==> src/rtl/permutation_stream_if.sv <==
// Slice stream bus of the permutation unit: block control, input slice
// handshake and the registered output slice with its index.
interface permutation_stream_if #(
    parameter int N     = 5,
    parameter int CNT_W = 6
);
    logic             start;
    logic [1:0]       mode;
    logic [N*N-1:0]   matrixIn;
    logic             inValid;
    logic             putInput;
    logic [N*N-1:0]   matrixOut;
    logic             outValid;
    logic             outReady;
    logic [CNT_W-1:0] sliceIdx;
    logic             ready;
    logic             done;

    // Upstream/downstream environment driving the unit.
    modport master (
        output start, mode, matrixIn, inValid, outReady,
        input  putInput, matrixOut, outValid, sliceIdx, ready, done
    );

    // The permutation unit itself.
    modport slave (
        input  start, mode, matrixIn, inValid, outReady,
        output putInput, matrixOut, outValid, sliceIdx, ready, done
    );
endinterface

==> src/rtl/permutation_stream.sv <==
// Streaming slice permutation: maps each N x N slice of a COUNT-slice block
// through identity, pi, inverse pi or transpose into a registered output
// stage with valid/ready backpressure and a done pulse at block end.
module permutation_stream #(
    parameter int N     = 5,
    parameter int COUNT = 64,
    parameter int INV3  = 2,
    parameter int CNT_W = (COUNT > 1) ? $clog2(COUNT) : 1
) (
    input logic                 clk,
    input logic                 rst,
    permutation_stream_if.slave bus
);
    localparam int                 W    = N * N;
    localparam logic [CNT_W-1:0]   LAST = CNT_W'(COUNT - 1);

    typedef enum logic [1:0] {
        S_IDLE  = 2'b00,
        S_RUN   = 2'b01,
        S_FLUSH = 2'b10,
        S_DONE  = 2'b11
    } state_e;

    typedef enum logic [1:0] {
        MODE_ID  = 2'b00,
        MODE_PI  = 2'b01,
        MODE_IPI = 2'b10,
        MODE_TR  = 2'b11
    } mode_e;

    state_e           state_q, state_d;
    mode_e            mode_q, mode_d;
    logic [CNT_W-1:0] cnt_q, cnt_d;
    logic [W-1:0]     out_q, out_d;
    logic [CNT_W-1:0] idx_q, idx_d;
    logic             vld_q, vld_d;

    logic             put;
    logic             acc;
    logic             last;
    logic [W-1:0]     pi_map, ipi_map, tr_map, mapped;

    // Constant index wiring for each mapping; bit N*y+x holds A[x][y].
    for (genvar y = 0; y < N; y++) begin : g_y
        for (genvar x = 0; x < N; x++) begin : g_x
            localparam int PI_X  = (x + 3 * y) % N;
            localparam int PI_Y  = x;
            localparam int IPI_X = y;
            localparam int IPI_Y = (INV3 * ((x + N - y) % N)) % N;
            assign pi_map[N*y+x]  = bus.matrixIn[N*PI_Y+PI_X];
            assign ipi_map[N*y+x] = bus.matrixIn[N*IPI_Y+IPI_X];
            assign tr_map[N*y+x]  = bus.matrixIn[N*x+y];
        end
    end

    // Select the mapping chosen by the mode latched at block start.
    always_comb begin
        // NOTE: every combinational output gets a default first so no path
        // leaves it unassigned, which would otherwise infer a latch.
        mapped = bus.matrixIn;
        case (mode_q)
            MODE_ID:  mapped = bus.matrixIn;
            MODE_PI:  mapped = pi_map;
            MODE_IPI: mapped = ipi_map;
            MODE_TR:  mapped = tr_map;
            default:  mapped = bus.matrixIn;
        endcase
    end

    assign put  = (state_q == S_RUN) && (!vld_q || bus.outReady);
    assign acc  = bus.inValid && put;
    assign last = (cnt_q == LAST);

    // Next-state logic for the block FSM, slice counter and output stage.
    always_comb begin
        state_d = state_q;
        mode_d  = mode_q;
        cnt_d   = cnt_q;
        out_d   = out_q;
        idx_d   = idx_q;
        vld_d   = vld_q;

        case (state_q)
            S_IDLE: begin
                if (bus.start) begin
                    mode_d  = mode_e'(bus.mode);
                    cnt_d   = '0;
                    state_d = S_RUN;
                end
            end
            S_RUN: begin
                if (acc && last) begin
                    state_d = S_FLUSH;
                end
            end
            S_FLUSH: begin
                if (!vld_q || bus.outReady) begin
                    state_d = S_DONE;
                end
            end
            S_DONE: begin
                state_d = S_IDLE;
            end
            default: begin
                state_d = S_IDLE;
            end
        endcase

        // An accepted slice overwrites the output stage even while the old
        // one is being consumed, so full-rate streaming has no bubble.
        if (acc) begin
            out_d = mapped;
            idx_d = cnt_q;
            vld_d = 1'b1;
            // Hold at the last index instead of wrapping; the counter is
            // not consulted again until the next start clears it.
            if (!last) begin
                cnt_d = cnt_q + CNT_W'(1);
            end
        end else if (vld_q && bus.outReady) begin
            vld_d = 1'b0;
        end
    end

    // State and output registers with synchronous active-low reset.
    always_ff @(posedge clk) begin
        // NOTE: sequential state uses non-blocking assignments so every
        // register samples the pre-edge values regardless of statement order.
        if (!rst) begin
            state_q <= S_IDLE;
            mode_q  <= MODE_ID;
            cnt_q   <= '0;
            out_q   <= '0;
            idx_q   <= '0;
            vld_q   <= 1'b0;
        end else begin
            state_q <= state_d;
            mode_q  <= mode_d;
            cnt_q   <= cnt_d;
            out_q   <= out_d;
            idx_q   <= idx_d;
            vld_q   <= vld_d;
        end
    end

    assign bus.putInput  = put;
    assign bus.matrixOut = out_q;
    assign bus.outValid  = vld_q;
    assign bus.sliceIdx  = idx_q;
    assign bus.ready     = (state_q == S_IDLE);
    assign bus.done      = (state_q == S_DONE);
endmodule
==> src/flat_wrapper.sv <==
// flat-port wrapper written by rule: the top's interface ports become plain ports
module permutation_stream_flat 
#(
    parameter int N     = 5,
    parameter int COUNT = 64,
    parameter int INV3  = 2,
    parameter int CNT_W = (COUNT > 1) ? $clog2(COUNT) : 1
)
  (clk, rst, bus_start, bus_mode, bus_matrixIn, bus_inValid, bus_outReady, bus_putInput, bus_matrixOut, bus_outValid, bus_sliceIdx, bus_ready, bus_done);
  permutation_stream_if #(.N(N), .CNT_W(CNT_W)) bus_i ();
  input logic clk;
  input logic rst;
  input wire logic [$bits(bus_i.start)-1:0] bus_start;
  input wire logic [$bits(bus_i.mode)-1:0] bus_mode;
  input wire logic [$bits(bus_i.matrixIn)-1:0] bus_matrixIn;
  input wire logic [$bits(bus_i.inValid)-1:0] bus_inValid;
  input wire logic [$bits(bus_i.outReady)-1:0] bus_outReady;
  output wire logic [$bits(bus_i.putInput)-1:0] bus_putInput;
  output wire logic [$bits(bus_i.matrixOut)-1:0] bus_matrixOut;
  output wire logic [$bits(bus_i.outValid)-1:0] bus_outValid;
  output wire logic [$bits(bus_i.sliceIdx)-1:0] bus_sliceIdx;
  output wire logic [$bits(bus_i.ready)-1:0] bus_ready;
  output wire logic [$bits(bus_i.done)-1:0] bus_done;
  assign bus_i.start = bus_start;
  assign bus_i.mode = bus_mode;
  assign bus_i.matrixIn = bus_matrixIn;
  assign bus_i.inValid = bus_inValid;
  assign bus_i.outReady = bus_outReady;
  assign bus_putInput = bus_i.putInput;
  assign bus_matrixOut = bus_i.matrixOut;
  assign bus_outValid = bus_i.outValid;
  assign bus_sliceIdx = bus_i.sliceIdx;
  assign bus_ready = bus_i.ready;
  assign bus_done = bus_i.done;
  permutation_stream #(.N(N), .COUNT(COUNT), .INV3(INV3), .CNT_W(CNT_W)) u_core (.clk(clk), .rst(rst), .bus(bus_i));
endmodule
==> config.mk <==
export PLATFORM = asap7
export DESIGN_NAME = permutation_stream_flat
export DESIGN_NICKNAME = d
export VERILOG_FILES = /design/src/rtl/permutation_stream_if.sv /design/src/rtl/permutation_stream.sv /design/src/flat_wrapper.sv
export SDC_FILE = /design/constraint.sdc
export NUM_CORES = 1
export LEC_CHECK = 0
export ABC_AREA = 0
export BUFFER_PORTS_ARGS = -buffer_cell BUFx2_ASAP7_75t_R
export CAP_MARGIN = 20
export CELL_PAD_IN_SITES_DETAIL_PLACEMENT = 0
export CELL_PAD_IN_SITES_GLOBAL_PLACEMENT = 1
export CORE_ASPECT_RATIO = 0.8
export CORE_MARGIN = 1.2
export CORE_UTILIZATION = 41
export CORNER = TC
export DETAILED_ROUTE_END_ITERATION = 16
export PLACE_DENSITY_LB_ADDON = 0.1
export SYNTH_ARGS = -nofsm -noshare
export SYNTH_HDL_FRONTEND = slang
export SYNTH_SLANG_ARGS = --single-unit
export TNS_END_PERCENT = 10
==> constraint.sdc <==
# times in ps, capacitances in fF
create_clock -name clk -period 285 [get_ports clk]
set_input_delay 42.75 -clock clk [delete_from_list [all_inputs] [get_ports clk]]
set_output_delay 42.75 -clock clk [all_outputs]
set_load 1 [all_outputs]
# --- Yosys cells after proc, flatten, opt, wreduce, memory -nomap -nowiden ---
# Cells that the tools add are included.
op_classes:
  add_sub_neg: 1
  eq_ne: 10
  muxes: 11
  n_reduce_logical: 11
op_table:
  columns: ["op", "count"]
  rows:
  - ["$pmux W25 S4", 1]
  - ["$mux W6", 4]
  - ["$eq A2 B2 Y1 const B", 4]
  - ["$pmux W2 S4", 1]
  - ["$add A6 B1 Y6 const B", 1]
  - ["$eq A6 B6 Y1 const B", 1]
  - ["$mux W2", 3]
  - ["$eq A2 B1 Y1 const B", 2]
  - ["$logic_and A1 B1 Y1", 4]
  - ["$logic_not A2 Y1", 2]
  - ["$ne A2 B2 Y1 const B", 2]
  - ["$reduce_and A3 Y1", 1]
  - ["$mux W1", 2]
  - ["$ne A2 B1 Y1 const B", 1]
  - ["$reduce_and A2 Y1", 1]
  - ["$reduce_bool A2 Y1", 1]
  - ["$logic_not A1 Y1", 1]
  - ["$logic_or A1 B1 Y1", 1]
word_totals:
  ff_bits: 42
  inputBits: 32
  output_inout_bits: 35
  wordCells: 39

# --- Logic depth before layout (Yosys ltp) ---
depth:
  ltp_word: 7
  mapped_depth: 7
  mapped_depth_nobuf: 4

# --- Worst setup path after synthesis ---
# Ideal clock, no wire load.
synth_timing:
  path_kind: "reg2reg"
  from: "register u_core.state_q[0]"
  to: "register u_core.cnt_q[2]"
  setup_time_ps: 17.8
  arrival_time_ps: 213.5
  required_time_ps: 267.2
  path_slack_ps: 53.7
  stages_incl_launch_ff: 6
  n_path_buf: 1
  period_less_slack_ps: 231.3
  cell_sequence: "DFFHQNx1 INVx1 AND4x1 BUFx3 AND3x1 OA21x2"
synth_between:
  elab_chain_len: 4
  elab_cells_between_ends: 7
  cone_classes: "eq/ne: 1; mux: 3; reduce/logical: 3"
synth_lines:
  columns: ["item", "line_no", "text"]
  rows:
  - ["start: declaration", "permutation_stream.sv:31", "state_e state_q, state_d;"]
  - ["start signal: assignment", "permutation_stream.sv:137", "state_q <= state_d;"]
  - ["$logic_not A2 Y1 or $eq A2 B1 Y1 (tied branches)", "permutation_stream.sv:83, permutation_stream.sv:70", null]
  - ["$mux W6 or $logic_and A1 B1 Y1 (tied branches)", "permutation_stream.sv:83, permutation_stream.sv:70", null]
  - ["$mux W6 or $logic_and A1 B1 Y1 (tied branches)", "permutation_stream.sv:117, permutation_stream.sv:71", null]
  - ["$mux W6 *", "permutation_stream.sv:111", "if (acc) begin"]
  - ["end signal: assignment", "permutation_stream.sv:139", "cnt_q <= cnt_d;"]
  - ["end: declaration", "permutation_stream.sv:33", "logic [CNT_W-1:0] cnt_q, cnt_d;"]
# Mark *: on every way between the ends. The rest lies on a longest branch, timed or not.
# A chain may end at the register's enable or synchronous reset.

# --- Worst setup path after layout ---
layout_timing:
  from: "register u_core.vld_q (netlist: u_core.bus.outValid)"
  to: "register u_core.out_q[3] (netlist: u_core.bus.matrixOut[3])"
layout_between:
  elab_chain_len: 4
layout_lines:
  columns: ["item", "line_no", "text"]
  rows:
  - ["start: declaration", "permutation_stream.sv:36", "logic vld_q, vld_d;"]
  - ["start signal: assignment", "permutation_stream.sv:142", "vld_q <= vld_d;"]
  - ["$logic_not A1 Y1", "permutation_stream.sv:70", "assign put = (state_q == S_RUN) && (!vld_q || bus.outReady);"]
  - ["$logic_or A1 B1 Y1", "permutation_stream.sv:70", null]
  - ["$logic_and A1 B1 Y1", "permutation_stream.sv:70", null]
  - ["$logic_and A1 B1 Y1", "permutation_stream.sv:71", "assign acc = bus.inValid && put;"]
  - ["end signal: assignment", "permutation_stream.sv:140", "out_q <= out_d;"]
  - ["end: declaration", "permutation_stream.sv:34", "logic [W-1:0] out_q, out_d;"]
# Every way passes these cells.

==> out/qor.yml <==
clockRootBuffer: "BUFx2"
leakage_nw: 38.4
clock_latency_ps: 55
dp_hpwl_um: 603
min_period_ps: 261
fmax_mhz: 3820
synth-simple-area-share_pct: 20.7
final_util_pct: 49.9
synth_compound_area_share_pct: 33.0
drt_wl_total_um: 794
finalInstanceArea_um2: 41.9
power.density_nw_per_um2: 11400
rsz0062_at_grt: "false"
setup_tns_ps: 0
status: "complete, no violations"
via_per_inst: 6.66
slew_viol_final: 0
wl_per_cell_um: 1.86
dpl.cell_count: 420
area_delta_synth_final_pct: 17.8
slowest_delay_ps: 74
maxSlewHeadroom_pct: 69.5
start_util_pct: 42.4
clockBufferDepth: 2
ys_warn_count: 1
track_usage_pct: 7.12
grt_pass1_vias: 2610
worstHoldPathType: "in2reg"
cts_tree: "done"
fin_nets: 399
first_iter_violations: 71
synth_seq_cells: 42
firstDrtPassIters: 4
gr-total-overflow: 0
final_cells: 428
peakVddDrop_v: 0.00326
cp-start-kind: "register"
synthCells: 307
netlist_area_um2: 35.6
rows: 30
fp.coreArea_um2: 84.0
worstMarginPinSlew_ps: 97.5
period_share_pct: 91.7
syn_nets: 339
n_fill_cell: 483
die_w_um: 12.8
portBuffers: 66
place_area_um2: 41.3
cp_slowest_cell: "OR4x2"
die_y_um: 10.7
final_cell_mix: "BUFx2, OA211x2, INVx1"
ys.flop_type: "DFFHQNx1"
hold_viol_final: 0
clk_pin_slew_worst_paths_ps: 38
num_vias: 2851
maxCapViolCount: 0
synth_comb_area_leader: "compound AO/OA/AOI/OAI gates"
yosysSeqAreaShare_pct: 34.4
p_total_w: 0.000477
cts_inserted_buffers: 5
drive_gt1_share_pct: 49.2
io_pins: 67
ctsResizeCount: 0
seq_area_um2: 12.2
synth-async-reset-ratio_pct: 0
ys_types: 22
final_common_cell: "BUFx2"
die_area_um2: 138
grt_pass1_wl_mm: 1.27
worst-setup-path-type: "reg2reg"
drtAntennaViolNets: 0
synth_area_per_cell_um2: 0.116
skew_ps: 5.10
cts.sinks: 42
multi_input_area_um2: 19.1
diodes: 0
postCtsSetupBuffers: 0
critPathMaxFanout: 23
cp_cell_sequence: "NOR2x1, OR4x2, BUFx6f, NAND2x1, OA211x2"
cts_max_level: 2
synth_xor_area_share_pct: 0
grt_max_degree: 37
postCtsHoldBufs: 0
worstSetupEndpointType: "register"
yosys.area_share.adder_pct: 0
critPathRequiredTime_ps: 329
gp_congestion: 0.546
drc: 0
finalSetupViolations: 0
worstPathArrival_ps: 306
-- metal layers --
| layer | track usage [%] | routed length, µm | up-vias |
|---|---|---|---|
| M7 | 0 | 0 | - |
| M6 | 0 | 0 | 0 |
| M5 | 2.25 | 39 | 0 |
| M4 | 2.82 | 66 | 39 |
| M3 | 12.1 | 325 | 158 |
| M2 | 17.6 | 362 | 1493 |
| M1 | - | - | 1161 |
-- stage by stage --
stage | setup slack [ps] | hold slack [ps]
2_1_floorplan | 53.7 | 58.7
5_1_grt | 14.5 | 10.4
3_3_place_gp | 31.6 | 75.3
4_1_cts | 24.4 | 13.4
3_5_place_dp | 27.2 | 75.6
6_report | 23.5 | 14.9
-- layout make-up --
class                           count  share of cell area, %
Multi-Input combinational cell    191                   45.6
Sequential cell                    42                   29.2
Timing Repair Buffer               76                   14.3
Inverter                           51                   5.36
Tap cell                           60                   4.17
Clock buffer                        7                   1.22
Clock inverter                      1                  0.174
-- path summary, 6_finish.rpt --
kind	startpoint	endpoint	slack, ps	cells after the start
worst max-delay path	u_core.bus.outValid	u_core.bus.matrixOut[3]	24	5
worst min-delay path	bus_mode[0]	u_core.mode_q[0]	15	2
worst max register to register	u_core.bus.outValid	u_core.bus.matrixOut[3]	24	5
worst min register to register	u_core.cnt_q[4]	u_core.cnt_q[4]	75	2
-- critical path: cells and delay by family, from the launching register on --
kind            cells  cell delay [ps]
compound gates      1               27
flops               1               66
buf+inv             1               43
simple gates        3              108
-- kinds of logic after synthesis --
family                 count (synthesis)
DFF                                   42
buffers and inverters                 74
and+or+nand+nor                       83
AOI/OAI and AO/OA                    108
-- cells in the mapped netlist, types with 6 or more instances --
master    instances  area share (%)
OR2x2            15             3.7
INVx1            50             6.1
OR3x1             6             1.5
AND2x2           12             2.9
NOR2x1           12             2.9
DFFHQNx1         42              34
OAI21x1          10             3.3
OA211x2          64              21
BUFx3             6             1.5
AO21x1           27             6.6
BUFx2            14             2.9
NAND2x1          29             7.1
-- registers in the layout, summed over array words and instances, names as in the netlist --
register / flops
u_core.bus.matrixOut: 25
u_core.bus.sliceIdx: 6
u_core.cnt_q: 6
u_core.mode_q: 2
u_core.state_q: 2
u_core.bus.outValid: 1
-- power by group --
part | internal, W | total, W | switching, W
Clock | 0.0000262 | 0.0000828 | 0.0000566
Sequential | 0.000203 | 0.000213 | 0.0000101
Combinational | 0.0000958 | 0.000182 | 0.0000857
Total | 0.000325 | 0.000477 | 0.000153
Power figures use the tool's default switching activity.
